File: src/rtl/sqg.sv
// sqg: streaming per-pixel front end of the box-counting pipeline.
// Walks a fixed 8x8 raster frame, presents the box-count read address for
// the current pixel and, one cycle later, the write address, the measure and
// the write enable for the external read-modify-write accumulator.
module sqg #(
  parameter int BOX_IDX = 3
) (
  input  logic       CLK,
  input  logic       RST,
  input  logic       BC_mode,
  input  logic [7:0] x,
  output logic       wen_sqg,
  output logic [7:0] y,
  output logic [5:0] BC_rd_addr,
  output logic [5:0] BC_wr_addr
);

  localparam int DATA_W = 8;

  // Boxes per side of the frame at this box size.
  localparam logic [5:0] NB = 6'(8 >> BOX_IDX);

  // Box index of a raster position: coarse row times boxes-per-row plus coarse column.
  function automatic logic [5:0] box_addr(input logic [5:0] c);
    logic [2:0] brow;
    logic [2:0] bcol;
    brow = c[5:3] >> BOX_IDX;
    bcol = c[2:0] >> BOX_IDX;
    return ({3'd0, brow} * NB) + {3'd0, bcol};
  endfunction

  // Quadratic measure keeps the top byte of x*x; occupancy flags any non-zero pixel.
  function automatic logic [DATA_W-1:0] measure(input logic [DATA_W-1:0] v,
                                                input logic mode);
    logic [2*DATA_W-1:0] prod;
    prod = {{DATA_W{1'b0}}, v} * {{DATA_W{1'b0}}, v};
    if (mode)
      return (v != '0) ? DATA_W'(1) : '0;
    else
      return prod[2*DATA_W-1:DATA_W];
  endfunction

  logic [5:0]        cnt_p0;
  logic [DATA_W-1:0] y_p1;
  logic [5:0]        wr_addr_p1;
  logic              vld_p1;

  // ---- stage p0: pixel position of the sample currently on x ----
  // Raster counter; wraps 63->0 so frames run back-to-back.
  always_ff @(posedge CLK or posedge RST) begin
    if (RST)
      cnt_p0 <= '0;
    else
      cnt_p0 <= cnt_p0 + 6'd1;
  end

  assign BC_rd_addr = box_addr(cnt_p0);

  // ---- stage p1: registered measure, write address and write enable ----
  // Write side lags the read side by one cycle so the accumulator can read then write.
  always_ff @(posedge CLK or posedge RST) begin
    if (RST) begin
      y_p1       <= '0;
      wr_addr_p1 <= '0;
      vld_p1     <= 1'b0;
    end else begin
      y_p1       <= measure(x, BC_mode);
      wr_addr_p1 <= box_addr(cnt_p0);
      vld_p1     <= 1'b1;
    end
  end

  assign y          = y_p1;
  assign BC_wr_addr = wr_addr_p1;
  assign wen_sqg    = vld_p1;

endmodule

File: config.mk
export PLATFORM = ihp-sg13g2
export DESIGN_NAME = sqg
export DESIGN_NICKNAME = d
export VERILOG_FILES = /design/src/rtl/sqg.sv
export SDC_FILE = /design/constraint.sdc
export NUM_CORES = 1
export LEC_CHECK = 0
export ABC_CLOCK_PERIOD_IN_PS = 5490
export BUFFER_PORTS_ARGS = -buffer_cell sg13g2_buf_2
export CAP_MARGIN = 20
export CORE_MARGIN = 24
export CORE_UTILIZATION = 60
export DETAILED_ROUTE_END_ITERATION = 8
export GPL_TIMING_DRIVEN = 0
export HOLD_SLACK_MARGIN = 0.08
export PLACE_DENSITY_LB_ADDON = 0.1
export SKIP_CTS_REPAIR_TIMING = 1
export SYNTH_ARGS = -nofsm -noshare
export SYNTH_HDL_FRONTEND = slang
export SYNTH_SLANG_ARGS = --single-unit
File: constraint.sdc
create_clock -name CLK -period 5.49 [get_ports CLK]
set_clock_uncertainty 0.2 [all_clocks]
set_input_delay 1.098 -clock CLK [delete_from_list [all_inputs] [get_ports CLK]]
set_output_delay 1.098 -clock CLK [all_outputs]
set_load 0.005 [all_outputs]
# Word level (Yosys, flattened, before mapping)
# Cells that the tools add are included.
[totals]
register_bits = 9
latchBits = 0
mem_bits_rw = 0
mem_bits_ro = 0
in_bits = 11
out_inout_bits = 21
wordCells = 6
memories = 0
[op_classes]
n_addsub = 0
multipliers = 1
div_mod_pow = 0
order_cmp = 0
eq_ne = 0
shifts = 0
mux = 2
n_bitwise = 0
reduce_logical = 1
[ops]
columns = ["cell", "n"]
rows = [
  ["multiplier 8 x 8 -> 16 bit", 1],
  ["two-way mux 8 bit", 1],
  ["nonzero test 8 bit", 1],
  ["two-way mux 1 bit", 1],
]

# Logic depth before layout (Yosys ltp)
[depth]
word_depth = 3
ltp_mapped = 11
ltp_nobuf = 9

# Worst setup path before layout
# No wires, ideal clock.
[synth_timing]
path_type = "input to register"
from = "input x[2]"
to = "register y_p1[6], in the netlist y[6]"
setup_ps = 117
t_arrival_ps = 2339
required_ps = 5173
slack_ps = 2835
cell_stages = 10
path_buffers = 1
path_cell_list = "buf_8 a22oi_1 or3_1 nand3_1 a22oi_1 xnor2_1 xor2_1 nor3_1 and3_1 a21o_1"
[synth_between]
elab_chain_cells = 2
[synth_lines]
columns = ["item", "line", "text"]
rows = [
  ["start, declared", "11", "input logic [7:0] x,"],
  ["multiplier 8 x 8 -> 16 bit", "36", "prod = {{DATA_W{1'b0}}, v} * {{DATA_W{1'b0}}, v};"],
  ["two-way mux 8 bit", "37", "if (mode)"],
  ["end signal, assigned", "67", "y_p1 <= measure(x, BC_mode);"],
  ["end, declared", "44", "logic [DATA_W-1:0] y_p1;"],
]
# Every way passes these cells.

# Worst setup path after layout
[layout_timing]
from = "input x[3]"
to = "register y_p1[6], in the netlist y[6]"
# Same word-level chain as after synthesis.

==> results by stage <==
Placement:
- The worst slack at placement is 2050 ps.
- The count of buffers inserted at the top-level ports is 14.
- Routability-driven placement finished with a final weighted congestion of roughly 0.5.
- The estimated wirelength of the detail-placed design is 7.87 mm.
- After detailed placement, the total cell area comes to between 4000 and 5000 sq um.

Final layout:
- The area growth from synthesis to layout is 11.4%.
- The filler cells instantiated in the layout total between 300 and 400.
- The finished cells cover about 4200 sq um.
- The repair_antennas step left the layout with diodes totalling 0.
- The net count of the finished layout is 397.
- Cells with a size suffix above 1 make up 12.7% of the layout.

STA:
- The achievable clock frequency is between 300 and 400 MHz.
- The number of failing hold endpoints at the final stage is 0.
- In the finished design, the share of the clock period the worst path needs comes to about three fifths.
- The shortest clock period the worst path allows after layout is 3320 ps.
- The final worst-path setup slack is 2170 ps.
- Headroom to the max-slew limit came out at 86.3%.
- The number of max-fanout violations in the final report is 0.
- The final-report max-slew violation count is 0.
- Setup repair after global routing left no endpoint under its margin.
- For the pin with the worst max-slew slack, the measured transition is 343 ps.
- Setup total negative slack on the finished layout was measured at 0 ps.
- The count of endpoints failing setup in the final report is 0.

Route:
- The highest metal layer carrying signal wires in the routed design is Metal5.
- The total Metal3 wirelength after detailed routing is 4.11 mm.
- The Metal4 wire length is 954 um.
- The aggregate routed wire length is 9.44 mm.
- After detailed routing, the number of vias per cell comes to between 6 and 7.
- After the first detailed-routing iteration, the DRC count stood at 313.
- The first detailed-routing pass ran for 6 iterations.
- The total via count after detailed routing is 2,668.
- The detail route stage leaves a number of antenna-violating nets equal to 0.
- The length of routed wiring on Metal2 is 4.32 mm.
- The per-cell routed wire length is 24.5 um.
- The remaining design rule violation count is 0.

Setup path:
- The top cell family by delay on the critical path is buffers and inverters.
- Traced cell by cell, the critical path runs through buf_2, buf_8, buf_1, buf_2, buf_1, buf_2, buf_1, nor2_1, a22oi_1, nor2_1, a221oi_1, xnor2_1, nor3_1, and3_1, a21o_1.
- The worst-path cell with the longest stage delay is a221oi_1.
- The largest driver fanout on the critical path is 8.
- Data on the critical path is required at its endpoint by 5340 ps.
- STA classifies the critical path startpoint as a primary input.
- In this design, the stage delay of the slowest critical-path cell is 240 ps.
- The number of buffers and inverters on the critical path is 7.
- Data on the critical path arrives at its endpoint at between 3000 and 4000 ps.
- The worst setup path is of the primary input to flop kind.
- The critical path capture point type is a flop.

Power and ir drop:
- The analysis attributes to cell leakage a power of 0.131 uW.
- The worst vdd rail ir drop is 0.398 mV.
- Dividing total power by cell area gives a power density of 66.0 nW/um^2.

Synthesis:
- After synthesis, flip-flops and latches occupy 11.7% of the total area.
- The most instantiated flip-flop cell in the synthesis netlist is dfrbpq_1.
- The synthesized design spends more area on one cell type than any other, namely dfrbpq_1.
- The number of different library cells in the post-synthesis netlist is 37.
- The synthesized area is approximately 3800 sq um.
- Of the post-synthesis cell area, the dominant cell type holds 11.7%.
- The instance count of the mapped netlist is 332.
- For this run, the number of Yosys warnings is 1.
- Counting flops and latches in the post-synthesis netlist gives 9.
- Sorting the synthesized cells by area gives the leading types as dfrbpq_1, o21ai_1, buf_8.
- In this run the mean area of a mapped cell was ~11 sq um.

GRT:
- The final global-route overflow total is 0.
- The number of antenna violations at the first check in global routing is 0.
- The number of global-route vias before repair is 2,514.
- The all-layer global routing usage is between 8 and 9%.
- The largest net degree at the start of global routing is 9.
- The first-pass GRT wire length is 15.4 mm.

Clocking:
- The tree is rooted in a buf_4.
- TritonCTS built the clock tree.
- The largest buffer count on any clock path is 2.
- The deepest level of the CTS H-tree is 1.
- Clock-pin slew was measured on the worst setup and hold paths at approximately 40 ps.
- The number of buffers created by CTS is 3.
- The clock net sink count is 9.

Floorplan:
- The floorplan has 20 rows.
- The floorplan step defined a die boundary enclosing around 16,000 sq um.
- The number of tapcells is 0.
- For this configuration, the core starts out at a cell density of 63.2%.
- The die outline width is 127 um.
- The number of placed I/O pins is 32.
- The floorplan core area is 5950 sq um.
- In this run the vertical extent of the chip is 127 um.

Flow run:
- The number of maximum-capacitance violations is 0.

Outcome:
- The flow ran to the end, and the final reports show no timing, DRC or antenna violations.

Worst hold path:
- In this run the worst hold path is classified as primary input to flop.
per-layer routing:
metal | track usage [%] | up-vias
Metal2 | 20.8 | 1189
Metal3 | 12.3 | 211
Metal4 | 0.643 | 11
Metal1 | - | 1257
Metal5 | 0 | -
flip-flops by register name, summed over array words and instances (netlist names):
register / flops
wen_sqg: 1
y: 8
path summary, 6_finish.rpt:
| check | slack [ps] | endpoint | startpoint | cells past startpoint |
|---|---|---|---|---|
| max | 2170 | y[6] | x[3] | 15 |
| max in group asynchronous | 3890 | y[0] | RST | 3 |
| min in group asynchronous | 940 | y[7] | RST | 2 |
| min | 860 | y[7] | BC_mode | 2 |
where the power goes:
part	internal [uW]	switching, uW
logic	59.7	82.8
clock network	20.5	13.3
registers	99.0	1.24
total	179	97.3
layout make-up:
type,count,area [sq um],area share [%]
Buffer,39,499,11.9
Clock buffer,3,43.5,1.04
Clock inverter,1,5.44,0.130
Inverter,14,76.2,1.82
Multi-Input combinational cell,268,2730,65.2
Sequential cell,9,441,10.5
Tie cell,13,94.3,2.25
Timing Repair Buffer,38,301,7.19
cell usage in the layout, fill, tap and decap left out, types with 4 or more instances in the layout:
cell | synthesis | final
a21oi_1 | 23 | 23
buf_2 | 12 | 26
a221oi_1 | 9 | 9
dfrbpq_1 | 9 | 9
nor2_1 | 26 | 26
nor2b_1 | 7 | 7
tielo | 1 | 12
nor3_1 | 11 | 11
or2_1 | 7 | 7
a21o_1 | 11 | 11
nor4_1 | 6 | 6
o21ai_1 | 40 | 40
buf_1 | 14 | 38
nand3_1 | 15 | 15
nand3b_1 | 6 | 6
nand4_1 | 7 | 7
buf_8 | 11 | 11
inv_1 | 14 | 15
and2_1 | 15 | 15
xnor2_1 | 16 | 16
mux2_1 | 4 | 4
a22oi_1 | 15 | 15
nand2b_1 | 9 | 9
nand2_1 | 23 | 23
xor2_1 | 4 | 4
buf_4 | 2 | 5
synth_stat cells (2+ instances only):
master    count
a21o_1       11
a21oi_1      23
a221oi_1      9
a22oi_1      15
and2_1       15
and3_1        2
buf_1        14
buf_2        12
buf_4         2
buf_8        11
dfrbpq_1      9
inv_1        14
mux2_1        4
nand2_1      23
nand2b_1      9
nand3_1      15
nand3b_1      6
nand4_1       7
nor2_1       26
nor2b_1       7
nor3_1       11
nor3_2        2
nor4_1        6
o21ai_1      40
or2_1         7
or3_1         3
xnor2_1      16
xor2_1        4
logic make-up after synthesis:
logic type,Yosys count,synth area share [%]
simple gates,144,35.3
compound gates,99,27.1
buf+inv,53,15.3
xor+xnor,20,7.72
flops,9,11.7
mux,5,2.46
other cells,2,0.386
through the flow:
| stage | std cells | hold slack, ps | power (uW) | utilization [%] |
|---|---|---|---|---|
| 2_1_floorplan | 343 | 1050 | 203 | - |
| 3_3_place_gp | 357 | 1120 | 231 | 66.7 |
| 3_5_place_dp | 381 | 1030 | 240 | 69.6 |
| 4_1_cts | 385 | 856 | 274 | 70.4 |
| 5_1_grt | 385 | 871 | 294 | 70.4 |
| 6_report | 385 | 861 | 277 | 70.4 |
No activity file was read; power rests on OpenSTA's default activity.
